--- config.mk ---
export PLATFORM = ihp-sg13g2
export DESIGN_NAME = dram_arbiter
export DESIGN_NICKNAME = d
export VERILOG_FILES = /design/src/rtl/dram_arbiter.sv
export SDC_FILE = /design/constraint.sdc
export NUM_CORES = 1
export LEC_CHECK = 0
export BUFFER_PORTS_ARGS = -buffer_cell sg13g2_buf_1
export CAP_MARGIN = 15
export CORE_MARGIN = 24
export CORE_UTILIZATION = 53
export DETAILED_ROUTE_END_ITERATION = 8
export PLACE_DENSITY = 0.88
export SLEW_MARGIN = 20
export SYNTH_ARGS = -nofsm -noshare
export SYNTH_HDL_FRONTEND = slang
export SYNTH_SLANG_ARGS = --single-unit
--- constraint.sdc ---
create_clock -name sys_clk -period 2.9 [get_ports sys_clk]
set_clock_uncertainty 0.1 [all_clocks]
set_input_delay 0 -clock sys_clk [delete_from_list [all_inputs] [get_ports sys_clk]]
set_output_delay 0 -clock sys_clk [all_outputs]
set_load 0.02 [all_outputs]
--- src/rtl/dram_arbiter.sv ---
// Two-port round-robin arbiter sharing the single DRAM cache request port.
// Optional BUSY watchdog enabled by defining DRAM_ARB_TIMEOUT_EN.
module dram_arbiter #(
    parameter int ADDR_W         = 27,
    parameter int DATA_W         = 32,
    parameter int TIMEOUT_CYCLES = 4096
) (
    input  logic              sys_clk,
    input  logic              rst,
    input  logic              m0_valid,
    input  logic              m1_valid,
    input  logic              m0_rw,
    input  logic              m1_rw,
    input  logic [ADDR_W-1:0] m0_addr,
    input  logic [ADDR_W-1:0] m1_addr,
    input  logic [DATA_W-1:0] m0_wdata,
    input  logic [DATA_W-1:0] m1_wdata,
    output logic              m0_ready,
    output logic              m1_ready,
    output logic [DATA_W-1:0] m0_rdata,
    output logic [DATA_W-1:0] m1_rdata,
    output logic [ADDR_W-1:0] addr_dram,
    output logic [DATA_W-1:0] din_dram,
    output logic              rw_dram,
    output logic              valid_dram,
    input  logic [DATA_W-1:0] dout_dram,
    input  logic              ready_dram,
    output logic              grant,
    output logic              busy,
    output logic              timeout_err
);
    localparam logic [1:0] S_IDLE = 2'd0;
    localparam logic [1:0] S_BUSY = 2'd1;
    localparam logic [1:0] S_RESP = 2'd2;

    logic [1:0]        r_state;
    logic              r_last_grant;
    logic              r_grant;
    logic [ADDR_W-1:0] r_addr;
    logic [DATA_W-1:0] r_din;
    logic              r_rw;
    logic              r_valid;
    logic              r_busy;
    logic              r_ready0;
    logic              r_ready1;
    logic [DATA_W-1:0] r_rdata0;
    logic [DATA_W-1:0] r_rdata1;

    logic              w_req;
    logic              w_sel1;
    logic              w_tmo;
    logic              w_done;
    logic [DATA_W-1:0] w_rdata;

    assign w_req  = m0_valid | m1_valid;
    // Port 1 wins alone, or on a tie when port 0 owned the last transaction.
    assign w_sel1 = m1_valid & (~m0_valid | ~r_last_grant);

`ifdef DRAM_ARB_TIMEOUT_EN
    logic [31:0] r_cnt;
    logic        r_timeout;

    assign w_tmo = (r_cnt == 32'(TIMEOUT_CYCLES - 1));

    always_ff @(posedge sys_clk or negedge rst) begin
        if (!rst) begin
            r_cnt     <= '0;
            r_timeout <= 1'b0;
        end else if (r_state == S_IDLE) begin
            r_cnt <= '0;
        end else if (r_state == S_BUSY) begin
            r_cnt <= r_cnt + 32'd1;
            if (!ready_dram && w_tmo)
                r_timeout <= 1'b1;
        end
    end

    assign timeout_err = r_timeout;
`else
    assign w_tmo       = 1'b0;
    assign timeout_err = 1'b0;
`endif

    assign w_done  = ready_dram | w_tmo;
    // A watchdog-forced completion returns zero data.
    assign w_rdata = ready_dram ? dout_dram : '0;

    always_ff @(posedge sys_clk or negedge rst) begin
        if (!rst) begin
            r_state      <= S_IDLE;
            r_last_grant <= 1'b1;
            r_grant      <= 1'b0;
            r_addr       <= '0;
            r_din        <= '0;
            r_rw         <= 1'b0;
            r_valid      <= 1'b0;
            r_busy       <= 1'b0;
            r_ready0     <= 1'b0;
            r_ready1     <= 1'b0;
            r_rdata0     <= '0;
            r_rdata1     <= '0;
        end else begin
            case (r_state)
                S_IDLE: begin
                    if (w_req) begin
                        r_grant      <= w_sel1;
                        r_last_grant <= w_sel1;
                        r_addr       <= w_sel1 ? m1_addr  : m0_addr;
                        r_din        <= w_sel1 ? m1_wdata : m0_wdata;
                        r_rw         <= w_sel1 ? m1_rw    : m0_rw;
                        r_valid      <= 1'b1;
                        r_busy       <= 1'b1;
                        r_state      <= S_BUSY;
                    end
                end
                S_BUSY: begin
                    if (w_done) begin
                        r_valid <= 1'b0;
                        if (r_grant) begin
                            r_rdata1 <= w_rdata;
                            r_ready1 <= 1'b1;
                        end else begin
                            r_rdata0 <= w_rdata;
                            r_ready0 <= 1'b1;
                        end
                        r_state <= S_RESP;
                    end
                end
                S_RESP: begin
                    r_ready0 <= 1'b0;
                    r_ready1 <= 1'b0;
                    r_busy   <= 1'b0;
                    r_state  <= S_IDLE;
                end
                default: r_state <= S_IDLE;
            endcase
        end
    end

    assign addr_dram  = r_addr;
    assign din_dram   = r_din;
    assign rw_dram    = r_rw;
    assign valid_dram = r_valid;
    assign busy       = r_busy;
    assign grant      = r_grant;
    assign m0_ready   = r_ready0;
    assign m1_ready   = r_ready1;
    assign m0_rdata   = r_rdata0;
    assign m1_rdata   = r_rdata1;
endmodule

==> Word-level counts from Yosys, hierarchy flattened <==
Cells that the tools add are included.
{ "totals": {"register_bits": 132, "word_cells": 52} }
{ "classes": {"eq_ne": 6, "n_mux": 16, "n_bitwise": 6, "n_reduce_logical": 12} }
{ "op_table": {"columns": ["cell", "n"], "rows": [
  ["32-bit two-way mux", 1],
  ["27-bit two-way mux", 1],
  ["3-bit AND reduction", 5],
  ["2-bit inequality test (second input constant)", 4],
  ["1-bit case mux with 2 select lines", 4],
  ["1-bit two-way mux", 7],
  ["2-bit AND reduction", 3],
  ["2-bit nonzero test", 3],
  ["2-bit two-way mux", 2],
  ["2-bit case mux with 2 select lines", 1],
  ["1-bit inverter", 3],
  ["2-bit by 1-bit == test with 1-bit output (second input constant)", 1],
  ["2-bit == test (second input constant)", 1],
  ["2-bit logical NOT", 1],
  ["1-bit OR", 2],
  ["1-bit bitwise AND", 1]
]} }

==> Logic depth before layout (Yosys ltp) <==
Gate-level depths: netlist of run 1.
{ "logic_depth": {"depth_word": 4, "mapped_depth": 6, "ltp_nobuf": 3} }

==> Least setup slack after synthesis of run 1 <==
No wires, ideal clock.
{ "synth_path": {"kind": "register to register", "from": "register r_state[0]", "to": "register r_rdata0[10] (netlist: m0_rdata[10])", "arrival_ps": 777, "t_required_ps": 2678, "path_slack_ps": 1901, "stages_incl_launch_ff": 6, "period_less_slack_ps": 999, "path_cell_list": "dfrbpq_1 > nand3b_1 > nor2_2 > buf_8 > buf_16 > mux2_1"} }
{ "synth_between": {"elab_chain_len": 2} }
{ "synth_lines": {"columns": ["element", "line", "source"], "rows": [
  ["start: declaration", "36", "logic [1:0] r_state;"],
  ["start signal: assignment", "90", "r_state <= S_IDLE;"],
  ["start signal: assignment", "113", "r_state <= S_BUSY;"],
  ["start signal: assignment", "126", "r_state <= S_RESP;"],
  ["2-bit by 1-bit == test with 1-bit output", "103", "case (r_state)"],
  ["3-bit AND reduction (no line)", null, null],
  ["end signal: assignment", "123", "r_rdata0 <= w_rdata;"],
  ["end: declaration", "46", "logic [DATA_W-1:0] r_rdata0;"]
]} }
No other way between the ends.
A chain may end at the register's enable or synchronous reset.

==> Worst setup path in the final report of run 1 <==
{ "layout_path": {"from": "register r_state[0]", "to": "register r_din[16] (netlist: din_dram[16])"} }
{ "layout_between": {"elab_chain_len": 2} }
{ "layout_lines": {"columns": ["element", "line", "source"], "rows": [
  ["2-bit logical NOT", "103", null],
  ["2-bit AND reduction (no line)", null, null],
  ["end signal: assignment", "109", "r_din <= w_sel1 ? m1_wdata : m0_wdata;"],
  ["end: declaration", "40", "logic [DATA_W-1:0] r_din;"]
]} }
No other way between the ends.

==> reports/metrics.yaml, run 1 <==
outcome:
  status: "finished, violations left"
  violations: "fanout limit"
pwr:
  pwr-share-seq_pct: 41.4
  ir_worst_vdd_mv: 8.390
  swShare_pct: 30.33
  clkPwrFrac_pct: 24.3
  p_leak_nw: 389.2
  p_switching_mw: 2.986
  p_int_mw: 6.858
  power.density_mw_per_mm2: 566.3
  pwr-share-comb_pct: 34.3
grt:
  grt_max_degree: 17
  grtUsageTotal_pct: 15.20
  grt_antenna_before_repair: 0
  gr-total-overflow: 0
  globalRoutemetal2Util_pct: 38.33
  grt_pass1_wl_um: 61860
  grt_use_metal3_pct: 21.82
  gr-usage-metal4_pct: 2.831
  busiest_layer: "Metal2"
  grt_pass1_vias: 7389
clock_tree:
  clock_path_buffers: 3
  postCtsResizedCells: 0
  cts_tree: "built"
  cts.sink_count: 132
  postCtsSetupRepairBufs: 0
  clkTransAtPathRegs_ns: 0.03
  root_buffer: "buf_8"
  htreeDepth: 5
  numCtsBuffers: 49
  clk_latency_ns: 0.36
worst_setup_path:
  cp_slowest_cell: "dlygate4sd3_1"
  slowest_delay_ns: 0.42
  cp_max_fo: 8
  cp_data_arrival_time_ns: 2.74
  cp_num_buf_inv: 6
  crit_required_ns: 3.04
  crit_type: "register to register"
  crit_path_end_kind: "register"
  start_kind: "register"
  crit_path_frequent_cell: "buf_1"
  crit_family: "buffers and inverters"
  path_cells: "nor2_1, buf_1, buf_1, buf_1, buf_1, nand4_1, dlygate4sd3_1, nand3_1, dlygate4sd3_1"
logic_synthesis:
  synth_ff_type: "dfrbpq_1"
  synth_common_cells: "dfrbpq_1, nand4_1, o21ai_1"
  ys_warn_count: 1
  yosysSeqAreaShare_pct: 57.59
  netlist_area_mm2: 0.01123
  ys_ff_latch: 132
  yosysMostFrequentCell: "dfrbpq_1"
  netlist.area_leader.share_pct: 57.59
  yosysUniqueCellTypes: 21
  avgSynthCellArea_um2: 21.23
  synthesis.nets: 686
  synthCells: 529
  ys_top_cells_by_area: "dfrbpq_1, nand4_1, mux2_1, o21ai_1, nand3_1"
  synth_largest_area_cell: "dfrbpq_1"
cells_and_area:
  syn_to_final_growth_pct: 54.81
  multi_input_area_mm2: 0.003783
  stdcell_area_mm2: 0.01738
  antenna_cells: 0
  drive_gt1_share_pct: 5.385
  register_area_mm2: 0.006467
  final_nets: 1232
  n_fill_cell: 544
drt:
  vias: 7597
  antenna_left: 0
  wl_per_cell_um: 40.22
  wl_um: 43320
  drc: 0
  vias_per_cell: 7.054
  drt_iter0_markers: 1045
  dr.pass1.iters: 5
sta:
  finalSetupViolations: 0
  max_freq_mhz: 384.1
  fin_tns_setup_ns: 0
  drv_fanout: 1
  slew_headroom_pct: 82.45
  fin_crit_ns: 2.604
  tightest_slew_ns: 0.4402
  hold_viol: 0
  drv_slew: 0
  fin_crit_sh_pct: 89.79
  rsz0062_at_grt: "no"
placed_design:
  placed_area_mm2: 0.01313
  place_congestion: 0.6237
  portBuffers: 285
  dp_hpwl_um: 25050
floorplanning:
  row_count: 37
  die_area_mm2: 0.03747
  ios: 287
  die_w_um: 193.6
  die_h_um: 193.6
  initial_core_util_pct: 55.20
  n_tap_cell: 0
  core-area_mm2: 0.02034
flow_run:
  cap_viol_max_count: 0
min_path:
  min_path_type: "input port to asynchronous set/reset pin"
worst register-to-register path: stages (launching register included):
cell and delay (ns):
dfrbpq_1 0.21, nor2_1 0.36, buf_1 0.22, buf_1 0.20, buf_1 0.21, buf_1 0.18, nand4_1 0.15, dlygate4sd3_1 0.43
nand3_1 0.04, dlygate4sd3_1 0.39
final timing paths:
check                      startpoint      endpoint  slack [ns]  cells after the start
max                        r_state[0]  din_dram[16]        0.30                      9
min reg2reg                valid_dram    valid_dram        0.20                      2
max in group asynchronous         rst  m0_rdata[24]        1.99                      4
max reg2reg                r_state[0]  din_dram[16]        0.30                      9
min in group sys_clk       ready_dram    r_state[0]        0.09                      3
min                               rst   din_dram[9]        0.05                      2
sequential cells by signal (all words and copies together), names as in the netlist:
signal	flops
din_dram	32
busy	1
grant	1
addr_dram	27
valid_dram	1
m1_rdata	32
r_state	2
m1_ready	1
m0_ready	1
r_last_grant	1
rw_dram	1
m0_rdata	32
logic make-up after synthesis:
family          after synthesis  share of synthesized area, %
mux                          64                         10.44
buf+inv                      69                         8.661
simple gates                196                         17.77
compound gates               67                         5.477
flops                       132                         57.59
other cells                   1                       0.06463
cell usage in the layout, fill, tap and decap left out:
master | Yosys | layout
buf_1 | 13 | 393
dlygate4sd3_1 | 0 | 167
dfrbpq_1 | 132 | 132
nand4_1 | 120 | 120
o21ai_1 | 65 | 65
nand3_1 | 62 | 62
mux2_1 | 58 | 58
buf_8 | 10 | 33
buf_16 | 6 | 16
inv_1 | 4 | 8
mux2_2 | 6 | 6
nand2b_1 | 4 | 4
nand2_1 | 3 | 3
nor2_1 | 2 | 2
nor2_2 | 2 | 2
a21o_1 | 2 | 2
or2_2 | 1 | 1
nand3b_1 | 1 | 1
and2_1 | 1 | 1
tielo | 1 | 1
power groups by stage:
stage	clock network, mW	registers, mW	logic (mW)
2_1_floorplan	0	4.44	1.26
3_3_place_gp	0	3.97	2.41
3_5_place_dp	0	4.01	2.46
4_1_cts	2.35	4.01	3.14
5_1_grt	2.48	4.13	3.56
6_report	2.40	4.07	3.38
area by class of cell:
type / count / share of cell area (%)
flip-flops and latches: 132 / 37.20
multi-input cells: 327 / 21.76
repair buffers: 560 / 32.09
inverters: 4 / 0.1252
clock inverters: 4 / 0.1252
tie cells: 1 / 0.04175
clock buffers: 49 / 8.653
stage by stage:
step	power (mW)	hold slack, ns	cells	utilization, %	worst slack (ns)
after detailed placement	6.467	0.08221	857	64.55	1.227
final	9.844	0.04834	1077	85.46	0.2962
after CTS	9.502	0.01779	1077	85.46	0.5512
after floorplan	5.697	-0.01898	529	-	1.901
after global placement	6.384	0.07825	857	64.55	1.296
after global routing	10.17	0.04286	1077	85.46	0.2008
per-layer routing:
| layer | up-vias | wire length, um |
|---|---|---|
| Metal4 | 46 | 5203 |
| Metal1 | 3200 | - |
| Metal3 | 762 | 17880 |
| Metal2 | 3589 | 20040 |
| Metal5 | - | 195 |
what timing repair did:
item | in CTS | in global routing
endpoints found under the hold margin | 127 | 0
hold buffers | 167 | 0
setup endpoints to repair | 0 | 0
Note: power is estimated with default switching activity, not from simulation.
==> run 2, diff against run 1 <==
==> constraint.sdc (replaced) <==
create_clock -name sys_clk -period 2.9 [get_ports sys_clk]
set_clock_uncertainty 0.1 [all_clocks]
set_input_delay 0.435 -clock sys_clk [delete_from_list [all_inputs] [get_ports sys_clk]]
set_output_delay 0.435 -clock sys_clk [all_outputs]
set_load 0.02 [all_outputs]
==> reports/metrics.yaml, run 2 (synthesis gave the netlist of run 1 again) <==
sta:
  tightest_slew_ns: 0.3796
  fin_crit_sh_pct: 56.04
  drv_fanout: 1
  hold_viol: 0
  rsz0062_at_grt: "no"
  worst_slack_ns: 1.275
  fin_crit_ns: 1.625
  max_freq_mhz: 615.3
  fin_tns_setup_ns: 0
  slew_headroom_pct: 84.86
  finalSetupViolations: 0
  drv_slew: 0
worst_setup_path:
  crit_required_ns: 3.03
  crit_path_end_kind: "register"
  cp_num_buf_inv: 2
  cp_max_fo: 8
  crit_family: "buffers and inverters"
  start_kind: "register"
  crit_path_frequent_cell: "buf_1"
  slowest_delay_ns: 0.26
  crit_type: "register to register"
  cp_data_arrival_time_ns: 1.75
  cp_slowest_cell: "buf_1"
  path_cells: "nand3b_1, nor2_2, buf_1, buf_1, mux2_1"
pwr:
  pwr-share-comb_pct: 28.1
  p_leak_nw: 476.1
  ir_worst_vdd_mv: 8.482
  clkPwrFrac_pct: 26.4
  swShare_pct: 29.29
  p_switching_mw: 2.589
  fin_total_pwr_mw: 8.838
  p_int_mw: 6.249
  pwr-share-seq_pct: 45.6
  power.density_mw_per_mm2: 603.9
grt:
  grt_max_degree: 17
  gr-total-overflow: 0
  grt_pass1_wl_um: 46390
  grtUsageTotal_pct: 11.19
  grt_antenna_before_repair: 0
  grt_pass1_vias: 6022
clock_tree:
  clock_path_buffers: 3
  cts_tree: "built"
  htreeDepth: 5
  postCtsResizedCells: 0
  ctsHoldBuffers: 0
  cts.sink_count: 132
  clk_latency_ns: 0.36
  clkTransAtPathRegs_ns: 0.02
  root_buffer: "buf_8"
  postCtsSetupRepairBufs: 0
  numCtsBuffers: 49
floorplanning:
  row_count: 37
  die_w_um: 193.6
  initial_core_util_pct: 55.20
  die_h_um: 193.6
  core-area_mm2: 0.02034
  ios: 287
  die_area_mm2: 0.03747
  n_tap_cell: 0
cells_and_area:
  final_common_cell: "buf_1"
  drive_gt1_share_pct: 6.512
  syn_to_final_growth_pct: 30.33
  mostFrequentLayoutCells: "buf_1, dfrbpq_1, nand4_1, o21ai_1, nand3_1"
  final_nets: 1061
  antenna_cells: 0
drt:
  antenna_left: 0
  vias: 5744
  drt_iter0_markers: 385
  vias_per_cell: 6.340
  wl_per_cell_um: 35.18
  drc: 0
  dr.pass1.iters: 5
  wl_um: 31880
outcome:
  violations: "fanout limit"
  status: "finished, violations left"
placed_design:
  dp_hpwl_um: 25270
  place_congestion: 0.6354
  portBuffers: 285
  post-place-ws_ns: 1.089
min_path:
  min_path_type: "input port to register"
flow_run:
  cap_viol_max_count: 0
run 2: final cells by class:
class                           instances  area (um^2)
Tie cell                                1        7.258
Inverter                                4        21.77
Multi-Input combinational cell        327         3783
Fill cell                             850         5706
Clock buffer                           49         1504
Timing Repair Buffer                  389         2830
Clock inverter                          4        21.77
Sequential cell                       132         6467
run 2: power groups by stage:
| stage | sequential, mW | clock, mW | combinational (mW) |
|---|---|---|---|
| after global routing | 4.10 | 2.43 | 2.69 |
| after CTS | 4.03 | 2.34 | 2.49 |
| after floorplan | 4.44 | 0 | 1.26 |
| after global placement | 4.00 | 0 | 2.40 |
| final | 4.03 | 2.33 | 2.48 |
| after detailed placement | 4.03 | 0 | 2.46 |
run 2: final timing paths:
| check | startpoint | end | slack, ns | cells after the start |
|---|---|---|---|---|
| max | r_state[0] | m1_rdata[18] | 1.27 | 5 |
| min | ready_dram | r_state[0] | 0.14 | 2 |
| max reg2reg | r_state[0] | m1_rdata[18] | 1.27 | 5 |
| min reg2reg | valid_dram | valid_dram | 0.20 | 2 |
| max in group asynchronous | rst | m0_rdata[27] | 1.58 | 4 |
| min in group asynchronous | rst | din_dram[8] | 0.36 | 1 |
run 2: per-stage QoR:
stage                     hold slack (ns)  instances  utilization [%]  instance area, um^2
after global routing               0.1066        906            71.95                14640
final                              0.1441        906            71.95                14640
after detailed placement           0.1974        853            64.45                13110
after global placement             0.1894        853            64.45                13110
after floorplan                    0.1814        529                -                11230
after CTS                          0.1350        906            71.95                14640
run 2: metal layers:
metal	track usage, %	routed length, um
Metal2	26.86	15520
Metal4	0.2999	1106
Metal5	0	13
Metal3	18.52	15240
run 2: worst reg2reg max path, stage delays in order, from the launching register on:
cell	delay, ns
dfrbpq_1	0.25
nand3b_1	0.21
nor2_2	0.21
buf_1	0.23
buf_1	0.26
mux2_1	0.23
